### src/rtl/cache_line_fill.sv
// cache_line_fill
//   Miss-handling stage between a direct-mapped 4-column data cache and
//   external RAM. On an accepted miss it reads the 4 words of the addressed
//   line, one memory handshake per word. Each returned word is presented to
//   the cache write port for exactly one cycle. Completion, or a timeout
//   error, is reported to the requester.
//
//   Optional feature: define CACHE_LINE_FILL_CRITICAL_WORD_FIRST_EN to start
//   the fill at column miss_address[3:2], wrapping modulo 4. Without it the
//   fill always runs columns 0,1,2,3.
//
// Handshake: mem_req rises with a valid mem_address and both hold steady
//   until a one-cycle mem_ready strobe. mem_data is captured in that same
//   cycle. mem_ready while mem_req is low is ignored.
//
// Ports:
//   clk, rst           clock; synchronous active-high reset
//   miss_req           start a fill (sampled only when idle)
//   miss_address       missing address; bits [3:0] select column/byte
//   busy               high from the cycle after acceptance until back in idle
//   done               one-cycle end-of-fill pulse (success or error)
//   error              set with done on timeout; cleared on the next acceptance
//   mem_req            word read request, held until mem_ready
//   mem_address        word address of the current request
//   mem_ready          one-cycle strobe qualifying mem_data
//   mem_data           read data
//   fill_address       word address presented to the cache
//   fill_data          word presented to the cache
//   fill_write_enable  4'b1111 during the single write cycle of a word, else 0
//   dbg_state          current FSM state (0 idle, 1 fetch, 2 write, 3 done)

module cache_line_fill #(
    parameter int LINE_IX_BITWIDTH = 8,
    parameter int TIMEOUT_CYCLES   = 1024
) (
    input  logic        clk,
    input  logic        rst,
    input  logic        miss_req,
    input  logic [31:0] miss_address,
    output logic        busy,
    output logic        done,
    output logic        error,
    output logic        mem_req,
    output logic [31:0] mem_address,
    input  logic        mem_ready,
    input  logic [31:0] mem_data,
    output logic [31:0] fill_address,
    output logic [31:0] fill_data,
    output logic [3:0]  fill_write_enable,
    output logic [1:0]  dbg_state
);

    localparam int TW = $clog2(TIMEOUT_CYCLES);
    localparam logic [TW-1:0] TMO_LAST = TW'(TIMEOUT_CYCLES - 1);

    // The line index plus the 4-bit column/byte offset must fit the address.
    if (TIMEOUT_CYCLES < 2 || LINE_IX_BITWIDTH < 1 || LINE_IX_BITWIDTH > 28) begin : g_param_check
        $error("cache_line_fill: illegal LINE_IX_BITWIDTH or TIMEOUT_CYCLES");
    end

    typedef enum logic [1:0] {
        S_IDLE  = 2'd0,
        S_FETCH = 2'd1,
        S_WRITE = 2'd2,
        S_DONE  = 2'd3
    } state_t;

    state_t          state_q;
    logic [27:0]     base_q;   // line base address bits [31:4]
    logic [1:0]      col_q;    // column currently being fetched
    logic [1:0]      words_q;  // words already written in this fill
    logic [TW-1:0]   tmo_q;    // cycles spent waiting for mem_ready
    logic [1:0]      col_d;
    logic [1:0]      start_col;
    logic            unused_addr_bits;

`ifdef CACHE_LINE_FILL_CRITICAL_WORD_FIRST_EN
    assign start_col        = miss_address[3:2];
    assign unused_addr_bits = ^miss_address[1:0];
`else
    assign start_col        = 2'd0;
    assign unused_addr_bits = ^miss_address[3:0];
`endif

    // Column order wraps 3 -> 0 through the natural 2-bit overflow.
    assign col_d     = col_q + 2'd1;
    assign dbg_state = state_q;

    always_ff @(posedge clk) begin
        if (rst) begin
            state_q           <= S_IDLE;
            base_q            <= '0;
            col_q             <= '0;
            words_q           <= '0;
            tmo_q             <= '0;
            busy              <= 1'b0;
            done              <= 1'b0;
            error             <= 1'b0;
            mem_req           <= 1'b0;
            mem_address       <= '0;
            fill_address      <= '0;
            fill_data         <= '0;
            fill_write_enable <= '0;
        end else begin
            // Pulsed outputs default low; the tag is only written in S_WRITE.
            done              <= 1'b0;
            fill_write_enable <= '0;
            case (state_q)
                S_IDLE: begin
                    if (miss_req) begin
                        base_q      <= miss_address[31:4];
                        col_q       <= start_col;
                        words_q     <= '0;
                        tmo_q       <= '0;
                        error       <= 1'b0;
                        busy        <= 1'b1;
                        mem_req     <= 1'b1;
                        mem_address <= {miss_address[31:4], start_col, 2'b00};
                        state_q     <= S_FETCH;
                    end
                end
                S_FETCH: begin
                    if (mem_ready) begin
                        fill_data         <= mem_data;
                        fill_address      <= mem_address;
                        fill_write_enable <= 4'b1111;
                        mem_req           <= 1'b0;
                        tmo_q             <= '0;
                        state_q           <= S_WRITE;
                    end else if (tmo_q == TMO_LAST) begin
                        // Give up on this line; already-written words stay valid
                        // in the cache, so the requester must re-request.
                        mem_req <= 1'b0;
                        error   <= 1'b1;
                        done    <= 1'b1;
                        tmo_q   <= '0;
                        state_q <= S_DONE;
                    end else begin
                        tmo_q <= tmo_q + 1'b1;
                    end
                end
                S_WRITE: begin
                    if (words_q == 2'd3) begin
                        done    <= 1'b1;
                        state_q <= S_DONE;
                    end else begin
                        col_q       <= col_d;
                        words_q     <= words_q + 2'd1;
                        mem_req     <= 1'b1;
                        mem_address <= {base_q, col_d, 2'b00};
                        state_q     <= S_FETCH;
                    end
                end
                S_DONE: begin
                    busy    <= 1'b0;
                    state_q <= S_IDLE;
                end
                default: state_q <= S_IDLE;
            endcase
        end
    end

endmodule

### config.mk
export PLATFORM = asap7
export DESIGN_NAME = cache_line_fill
export DESIGN_NICKNAME = d
export VERILOG_FILES = /design/src/rtl/cache_line_fill.sv
export SDC_FILE = /design/constraint.sdc
export NUM_CORES = 1
export LEC_CHECK = 0
export ABC_AREA = 1
export BUFFER_PORTS_ARGS = -buffer_cell BUFx4_ASAP7_75t_R
export CAP_MARGIN = 20
export CORE_UTILIZATION = 58
export CORNER = BC
export DETAILED_ROUTE_END_ITERATION = 12
export HOLD_SLACK_MARGIN = 15.0
export PLACE_DENSITY_LB_ADDON = 0.1
export SETUP_SLACK_MARGIN = 50.0
export SKIP_LAST_GASP = 1
export SYNTH_ARGS = -nofsm -noshare
export SYNTH_HDL_FRONTEND = slang
export SYNTH_SLANG_ARGS = --single-unit
### constraint.sdc
# times in ps, capacitances in fF
create_clock -name clk -period 310 [get_ports clk]
set_input_delay 62 -clock clk [delete_from_list [all_inputs] [get_ports clk]]
set_output_delay 62 -clock clk [all_outputs]
set_load 2 [all_outputs]
==> results of run 1 <==
power breakdown:
group	switching (µW)	internal (µW)
logic	163	180
registers	36.0	756
clock network	276	383
sequential cells by signal (all words and copies together), names as in the netlist, 2 cells and up:
name and cells:
base_q 28, dbg_state 2, fill_data 32, fill_address 30, mem_address 29, words_q 2
tmo_q 10
critical path, stage by stage (launching register included):
cell	delay, ps
DFFHQNx1	63
AND2x2	26
NAND2x2	18
NAND2x2	38
INVx3	38
AO21x1	28
AOI21x1	10
kinds of logic (layout without fill, tap and decap cells):
logic type | count (synthesis) | count (layout) | share of synthesized area [%]
AOI/OAI and AO/OA | 198 | 198 | 25.3
xor gates and xnor gates | 4 | 4 | 0.737
buffers and inverters | 189 | 344 | 11.8
DFF | 139 | 139 | 46.6
other | 1 | 4 | 0.0503
and+or+nand+nor | 151 | 151 | 15.6
layer usage:
metal | track usage [%] | vias to the layer above
M7 | 0 | -
M6 | 0 | 0
M5 | 4.00 | 0
M4 | 3.99 | 103
M3 | 19.3 | 344
M2 | 23.0 | 3069
M1 | - | 2453
stage by stage:
step,power (µW),hold WS (ps),cell area [µm²],instances
after floorplan,1040,35.1,87.2,685
after global placement,1150,36.2,103,898
after detailed placement,1150,36.5,103,898
after CTS,1800,19.5,108,930
after global routing,1840,17.3,108,930
final,1790,19.4,108,930
placed cells by master, fill, tap and decap left out, types with 7 or more instances in the layout:
| master | count |
|---|---|
| AO21x1 | 34 |
| AO22x1 | 19 |
| BUFx3 | 7 |
| NAND2x1 | 116 |
| AOI21x1 | 36 |
| INVx3 | 11 |
| OA21x2 | 32 |
| OA211x2 | 73 |
| DFFHQNx1 | 139 |
| BUFx4 | 166 |
| INVx1 | 133 |
| BUFx10 | 16 |
| NOR2x1 | 20 |
layout make-up:
class,instances,share of cell area (%)
clock buffer,22,3.82
clock inverter,10,0.700
inverter,138,5.69
multi-input combinational,353,33.4
sequential,139,37.4
tap,90,2.42
tie,4,0.161
timing repair buffer,174,16.4
how the worst max path moves through the flow:
| stage | depth (start not counted) | end | start | slack (ps) |
|---|---|---|---|---|
| 3_3_place_gp | 6 | mem_address[5] | dbg_state[0] | 64 |
| 2_1_floorplan | 5 | fill_data[24] | rst | 124 |
| 4_1_cts | 6 | mem_address[26] | dbg_state[0] | 59 |
| 5_1_grt | 6 | mem_address[28] | dbg_state[0] | 58 |
| 3_5_place_dp | 6 | mem_address[26] | dbg_state[0] | 61 |
| 6_report | 6 | mem_address[26] | dbg_state[0] | 66 |
what timing repair did:
action,4_1_cts,5_1_grt
resized for setup,0,1
hold buffers,0,0
setup endpoints to repair,0,16
==> flow_metrics.py, run 1 <==
metrics = {
    "floorplan": {
        "core_um2": 148,
        "die_w_um": 14.2,
        "start_util_pct": 58.7,
        "die_area_um2": 203,
        "die_y_um": 14.2,
        "io_pins": 174,
        "num_rows": 45,
    },
    "logic_synthesis": {
        "ys_async_sr_fraction_pct": 0,
        "ys_types": 27,
        "yosysMostFrequentCell": "DFFHQNx1",
        "synth.top_cell.area_share_pct": 46.6,
        "avgSynthCellArea_um2": 0.128,
        "synth-seq-cells": 139,
        "yosys-top-cells-area": "DFFHQNx1, NAND2x1, OA211x2, INVx1, AOI21x1",
        "synth_commonest_cells": "DFFHQNx1, INVx1, NAND2x1, OA211x2, BUFx2",
        "synthFlopType": "DFFHQNx1",
        "yosys_warnings": 1,
        "syn_inst": 682,
        "yosysTopAreaCell": "DFFHQNx1",
        "synth_area_um2": 87.0,
        "ys_seq_area_share_pct": 46.6,
    },
    "drt": {
        "firstDrtPassIters": 4,
        "drc": 0,
        "highest_layer": "M5",
        "drt_wl_total_um": 1660,
        "m3_length_um": 748,
        "wl_m2_um": 630,
        "drt_iter0_drc": 172,
        "dr_wl_m4_um": 186,
        "vias_per_cell": 6.42,
        "vias": 5969,
        "drtAntennaViolNets": 0,
        "wl_per_cell_um": 1.78,
    },
    "clock_tree": {
        "cts_tree": "built",
        "htree_levels": 4,
        "path_clk_slew_ps": 12,
        "cts_setup_buffers": 0,
        "cts_root_buf": "BUFx4",
        "clockBufferDepth": 2,
        "clock-sinks": 139,
        "cts_buffers": 17,
        "clkLatencyLatePin_ps": 63,
    },
    "worst_setup_path": {
        "cp-end-kind": "register",
        "start_kind": "register",
        "r2r-start": "dbg_state[0]",
        "crit_fanout": 31,
        "critPathKind": "reg2reg",
        "r2r-end": "mem_address[26]",
        "rr_worst_depth": 6,
        "rrSetupSlack_ps": 66,
        "crit_required_ps": 358,
        "cp.arrival_ps": 292,
    },
    "final_layout": {
        "syn2layout_area_growth_pct": 24.5,
        "fill_cells": 753,
        "regArea_um2": 40.5,
        "num-nets-final": 895,
        "antenna_cells": 0,
        "drive_gt1_share_pct": 39.0,
        "multi_input_area_um2": 36.2,
        "fin_util_pct": 73.1,
    },
    "timing": {
        "timing.fmax_mhz": 4090,
        "fin_ws_ps": 65.8,
        "finalSetupTns_ps": 0,
        "setup_viol": 0,
        "timing.final.max_slew_violations": 0,
        "worst_pin_slew_ps": 152,
        "finalHoldViolations": 0,
        "min_period_over_period_pct": 78.8,
        "finalClockSkew_ps": 5.09,
        "rsz0062_at_grt": "no",
        "min_period_ps": 244,
        "relSlewSlack_pct": 52.7,
    },
    "job": {
        "maxCapViolations": 0,
    },
    "global_route": {
        "grt_pass1_vias": 5841,
        "gr-total-overflow": 0,
        "grt_max_degree": 61,
        "grt_pass1_wl_um": 2670,
        "grt.total_usage_pct": 10.2,
    },
    "power": {
        "total_leakage_power_uw": 0.0662,
        "power.density_nw_per_um2": 16600,
        "ir_drop_v": 0.00544,
    },
    "min_path": {
        "holdPathEnd": "base_q[12]",
        "whs_path_depth": 2,
        "hp-start": "miss_address[16]",
        "worst_hold_path_type": "in2reg",
    },
    "placement": {
        "io_buffers": 165,
        "gp_congestion": 0.573,
        "place_ws_ps": 60.7,
        "dpl.hpwl_um": 1190,
    },
    "status": {
        "outcome": "complete, no violations",
    },
}
No activity file was read; power rests on OpenSTA's default activity.
==> run 2: changes to the inputs <==
- ABC_AREA: 1 -> 0
- CORE_UTILIZATION: 58 -> 54
- clock period: 310 -> 240 ps (I/O delays scaled with it)
==> run 2 against run 1 <==
Net effect: fmax rose by 21%; synthesized area rose by 1.5%; utilization shrank 1.9 points; routed wire length is 17% higher; cell area up 6.2%; power increased by 41%; flip-flop and latch count unchanged; combinational power increased by 36%; worst hold slack better by 2.9 ps; clock-buffer cell count increased by 5; non-clock buffer count increased by 28; critical path type unchanged; largest power group is now clock; highest routed layer unchanged.
==> flow_metrics.py, run 2 <==
metrics = {
    "final_layout": {
        "antenna_cells": 0,
        "largest_reg_flops": 32,
        "final_area_um2": 115,
        "drive_gt1_share_pct": 54.0,
        "regMostFlops": "fill_data",
        "layout.cells.non_filler": 974,
        "fin_util_pct": 71.1,
        "num-nets-final": 935,
        "layout_common_cells": "BUFx4, DFFHQNx1, INVx1",
        "mostFrequentLayoutCell": "BUFx4",
        "reg.largest.list": "fill_data: 32 flops, fill_address: 30 flops, mem_address: 29 flops",
        "syn2layout_area_growth_pct": 30.3,
        "fill_cells": 812,
    },
    "clock_tree": {
        "cts_root_buf": "BUFx4",
        "cts_tree": "built",
        "htree_levels": 4,
        "clock-sinks": 139,
        "cts_buffers": 17,
        "clkLatencyLatePin_ps": 63,
        "path_clk_slew_ps": 12,
        "clockBufferDepth": 2,
    },
    "logic_synthesis": {
        "synthFlopType": "DFFHQNx1",
        "synth_commonest_cells": "DFFHQNx1, INVx1, OA211x2, OR2x2, BUFx2",
        "yosysTopAreaCell": "DFFHQNx1",
        "yosysMostFrequentCell": "DFFHQNx1",
        "syn_inst": 702,
        "ys_async_sr_fraction_pct": 0,
        "synth-seq-cells": 139,
        "synth_area_um2": 88.3,
        "synth.top_cell.area_share_pct": 45.9,
        "yosys_warnings": 1,
        "ys_seq_area_share_pct": 45.9,
        "avgSynthCellArea_um2": 0.126,
        "ys_types": 29,
        "yosys-top-cells-area": "DFFHQNx1, OA211x2, INVx1, OR2x2, BUFx2",
    },
    "floorplan": {
        "io_pins": 174,
        "start_util_pct": 54.6,
        "die_y_um": 14.8,
        "die_w_um": 14.8,
        "die_area_um2": 219,
        "core_um2": 162,
        "num_rows": 47,
    },
    "drt": {
        "drc": 0,
        "vias_per_cell": 6.90,
        "firstDrtPassIters": 3,
        "drtAntennaViolNets": 0,
        "drt_wl_total_um": 1930,
        "wl_per_cell_um": 1.98,
        "vias": 6717,
        "drt_iter0_drc": 193,
    },
    "timing": {
        "min_period_over_period_pct": 83.8,
        "timing.final.max_slew_violations": 0,
        "finalHoldViolations": 0,
        "finalSetupTns_ps": 0,
        "worst_pin_slew_ps": 103,
        "timing.fmax_mhz": 4970,
        "setup_viol": 0,
        "finalClockSkew_ps": 4.52,
        "rsz0062_at_grt": "yes",
        "relSlewSlack_pct": 67.8,
        "min_period_ps": 201,
    },
    "min_path": {
        "hp-start": "mem_ready",
        "worst_hold_path_type": "in2reg",
    },
    "worst_setup_path": {
        "slowest_delay_ps": 44,
        "r2r-start": "dbg_state[1]",
        "cpMostUsedCell": "BUFx12f",
        "crit_required_ps": 293,
        "crit_path_start": "dbg_state[1]",
        "cp.arrival_ps": 254,
        "start_kind": "register",
        "path_cells": "INVx3 > BUFx6f > BUFx12f > OR3x2 > BUFx12f > NAND2x2 > OA211x2",
        "slowest_stage": "DFFHQNx1",
        "critPathKind": "reg2reg",
        "cp-end-kind": "register",
        "crit_fanout": 32,
    },
    "placement": {
        "dpl.hpwl_um": 1260,
        "placed_area_um2": 105,
        "gp_congestion": 0.554,
        "place_inst": 920,
        "io_buffers": 165,
    },
    "global_route": {
        "grt.total_usage_pct": 10.5,
        "gr-total-overflow": 0,
        "grt_pass1_wl_um": 2910,
        "grt_max_degree": 67,
        "grt_pass1_vias": 6134,
    },
    "power": {
        "total_leakage_power_uw": 0.0797,
        "ir_drop_v": 0.00708,
        "p_total_uw": 2520,
        "power.density_nw_per_um2": 21900,
    },
    "status": {
        "outcome": "complete, no violations",
    },
    "job": {
        "maxCapViolations": 0,
    },
}
## run 2: worst max-delay path, delay by kind of cell (launching register included)
family          cells  cell delay [ps]
compound gates      1               21
buf+inv             4               57
simple gates        2               49
flops               1               44
## run 2: stage by stage
step	hold WS (ps)	setup slack, ps
finish	22.2	38.9
global route	19.9	33.5
CTS	21.3	43.9
detailed placement	36.7	31.0
global placement	36.2	30.6
floorplan	35.2	55.3
## run 2: worst paths after layout
path	end	slack [ps]	cells after the start
max	fill_address[23]	39	7
min	done	22	4
max reg2reg	fill_address[23]	39	7
min reg2reg	error	37	1
## run 2: final cells by class
cell class              instances  area, µm²  area share [%]
flip-flops and latches        139       40.5            35.2
inverters                     138       6.12            5.32
clock inverters                 5      0.394           0.342
repair buffers                202       21.5            18.7
well taps                      94       2.74            2.38
tie cells                       4      0.175           0.152
multi-input cells             365       37.7            32.8
clock buffers                  27       5.80            5.04
## run 2: power by group
group	internal, µW	switching (µW)
sequential	969	33.7
clock	689	363
combinational	263	205
## run 2: cell families (layout without fill, tap and decap cells)
family	Yosys count	in the layout	synth area share (%)
other	1	4	0.0495
flip-flops	139	139	45.9
buffers and inverters	197	372	11.8
XOR/XNOR	3	3	0.545
AND/OR/NAND/NOR	158	158	15.9
AO/OA/AOI/OAI	204	204	25.8
## run 2: repair_timing
action,4_1_cts,5_1_grt
setup buffers,7,6
pin swaps,0,18
hold buffers,4,0
gates resized for setup,11,27
setup endpoints to repair,31,98
gates cloned,1,4
endpoints found under the hold margin,7,0
## run 2: layer usage
layer	routed length, µm	vias to the layer above	GRT usage [%]
M7	0	-	0
M6	0	0	0
M5	92	0	4.15
M4	241	108	4.26
M3	894	450	20.0
M2	703	3550	23.4
M1	-	2609	-
==> run 3: changes to the inputs <==
- CORE_UTILIZATION: 54 -> 49
- clock period: 240 -> 185 ps (I/O delays scaled with it)
==> run 3 against run 2 <==
Net effect: the flow now finishes with violations (setup timing); utilization is 6.1 points higher; sequential share of layout area is 5.6 points lower; sequential power is 29% higher; flip-flop and latch count unchanged; first-iteration DRC count down 15%.
==> flow_metrics.py, run 3 (same netlist as run 2, synthesis figures left out) <==
metrics = {
    "final_layout": {
        "drive_gt1_share_pct": 63.9,
        "antenna_cells": 0,
        "layout_common_cells": "DFFHQNx1, INVx1, OA211x2",
        "mostFrequentLayoutCell": "DFFHQNx1",
        "largest_reg_flops": 32,
        "syn2layout_area_growth_pct": 54.9,
        "num-nets-final": 1109,
        "final_area_um2": 137,
        "fill_cells": 823,
        "regMostFlops": "fill_data",
        "regArea_um2": 40.6,
        "multi_input_area_um2": 39.0,
        "fin_util_pct": 77.2,
        "reg.largest.list": "fill_data: 32 flops, fill_address: 30 flops, mem_address: 29 flops",
    },
    "min_path": {
        "holdPathEnd": "fill_data[29]",
        "worst_hold_path_type": "in2reg",
        "whs_path_depth": 3,
        "hp-start": "mem_data[29]",
    },
    "worst_setup_path": {
        "critPathKind": "reg2reg",
        "slowest_stage": "DFFHQNx2",
        "path_cells": "INVx3 > BUFx6f > OR3x2 > BUFx6f > BUFx12f > BUFx12f > NAND2x1 > OA211x2",
        "crit_required_ps": 239,
        "crit_fanout": 10,
        "rrSetupSlack_ps": -3,
        "r2r-end": "fill_address[17]",
        "cpLargestDelayFamily": "buffers and inverters",
        "slowest_delay_ps": 46,
        "crit_path_start": "dbg_state[1]",
        "cp-end-kind": "register",
        "r2r-start": "dbg_state[1]",
        "cp.arrival_ps": 241,
        "path_buf_inv": 5,
        "start_kind": "register",
        "rr_worst_depth": 8,
    },
    "timing": {
        "timing.fmax_mhz": 5330,
        "finalClockSkew_ps": 4.18,
        "timing.final.max_slew_violations": 0,
        "rsz0062_at_grt": "yes",
        "finalHoldViolations": 0,
        "finalSetupTns_ps": -20.3,
        "setup_viol": 18,
        "hold-worst-slack_ps": 17.4,
        "min_period_over_period_pct": 101,
        "worst_pin_slew_ps": 83.0,
        "fin_ws_ps": -2.76,
        "relSlewSlack_pct": 74.1,
        "min_period_ps": 188,
    },
    "drt": {
        "vias": 7511,
        "firstDrtPassIters": 4,
        "vias_per_cell": 6.52,
        "dr_wl_m4_um": 199,
        "wl_per_cell_um": 1.89,
        "drt_wl_total_um": 2180,
        "m3_length_um": 1030,
        "drc": 0,
        "drtAntennaViolNets": 0,
        "highest_layer": "M5",
        "wl_m2_um": 815,
        "drt_iter0_drc": 164,
    },
    "global_route": {
        "grt_pass1_vias": 6804,
        "grt.total_usage_pct": 10.2,
        "grt_max_degree": 100,
        "grt_pass1_wl_um": 3190,
        "gr-total-overflow": 0,
    },
    "power": {
        "ir_drop_v": 0.00929,
        "power.density_nw_per_um2": 25000,
        "total_leakage_power_uw": 0.106,
    },
    "clock_tree": {
        "cts_tree": "built",
        "clockBufferDepth": 2,
        "path_clk_slew_ps": 12,
        "htree_levels": 4,
        "clock-sinks": 139,
        "cts_buffers": 17,
        "clkLatencyLatePin_ps": 63,
        "cts_root_buf": "BUFx4",
    },
    "placement": {
        "place_ws_ps": -6.13,
        "placed_area_um2": 109,
        "gp_congestion": 0.523,
        "dpl.hpwl_um": 1300,
        "io_buffers": 165,
    },
    "floorplan": {
        "io_pins": 174,
        "die_w_um": 15.4,
        "die_y_um": 15.4,
        "num_rows": 49,
        "start_util_pct": 49.8,
        "core_um2": 177,
        "die_area_um2": 238,
    },
    "status": {
        "outcome": "finished, violations left",
        "violations": "setup timing",
    },
    "job": {
        "maxCapViolations": 0,
    },
}
## run 3: where the power goes
group / internal, µW / switching [µW]
clock: 792 / 472
sequential: 1260 / 36.7
combinational: 523 / 340
total: 2570 / 849
## run 3: how the worst max path moves through the flow
| stage | slack (ps) | endpoint | cells past startpoint |
|---|---|---|---|
| after global routing | -5 | fill_address[17] | 8 |
| after floorplan | 8 | tmo_q[1] | 4 |
| after global placement | -4 | fill_address[27] | 7 |
| after detailed placement | -6 | fill_address[17] | 7 |
| final | -3 | fill_address[17] | 8 |
| after CTS | 3 | mem_address[16] | 8 |
## run 3: final cells by class
type,count,area share (%)
timing repair buffer,376,30.9
tie,4,0.128
clock buffer,25,3.75
tap,98,2.09
multi-input combinational,365,28.5
inverter,138,4.56
clock inverter,7,0.394
sequential,139,29.7
## run 3: timing repair
action / in CTS / in global routing
hold endpoints to repair: 8 / 39
pin swaps: 3 / 37
gates cloned: 5 / 12
endpoints found under the setup margin: 241 / 241
hold buffers: 6 / 39
gates resized for setup: 133 / 95
setup buffers: 79 / 31
## run 3: routing by layer
metal  GRT usage, %  vias to the layer above
M7                0                        -
M6                0                        0
M5             4.98                        0
M4             3.21                      137
M3             19.9                      476
M2             22.1                     3942
M1                -                     2956
## run 3: tightest hold or removal path, stage by stage
cell	delay (ps)
BUFx4	15
OR2x2	15
OA211x2	23
## run 3: through the flow
stage | power [µW] | cells
finish | 3420 | 1152
global route | 3500 | 1152
CTS | 3330 | 1070
detailed placement | 1940 | 948
global placement | 1930 | 948
floorplan | 1760 | 705
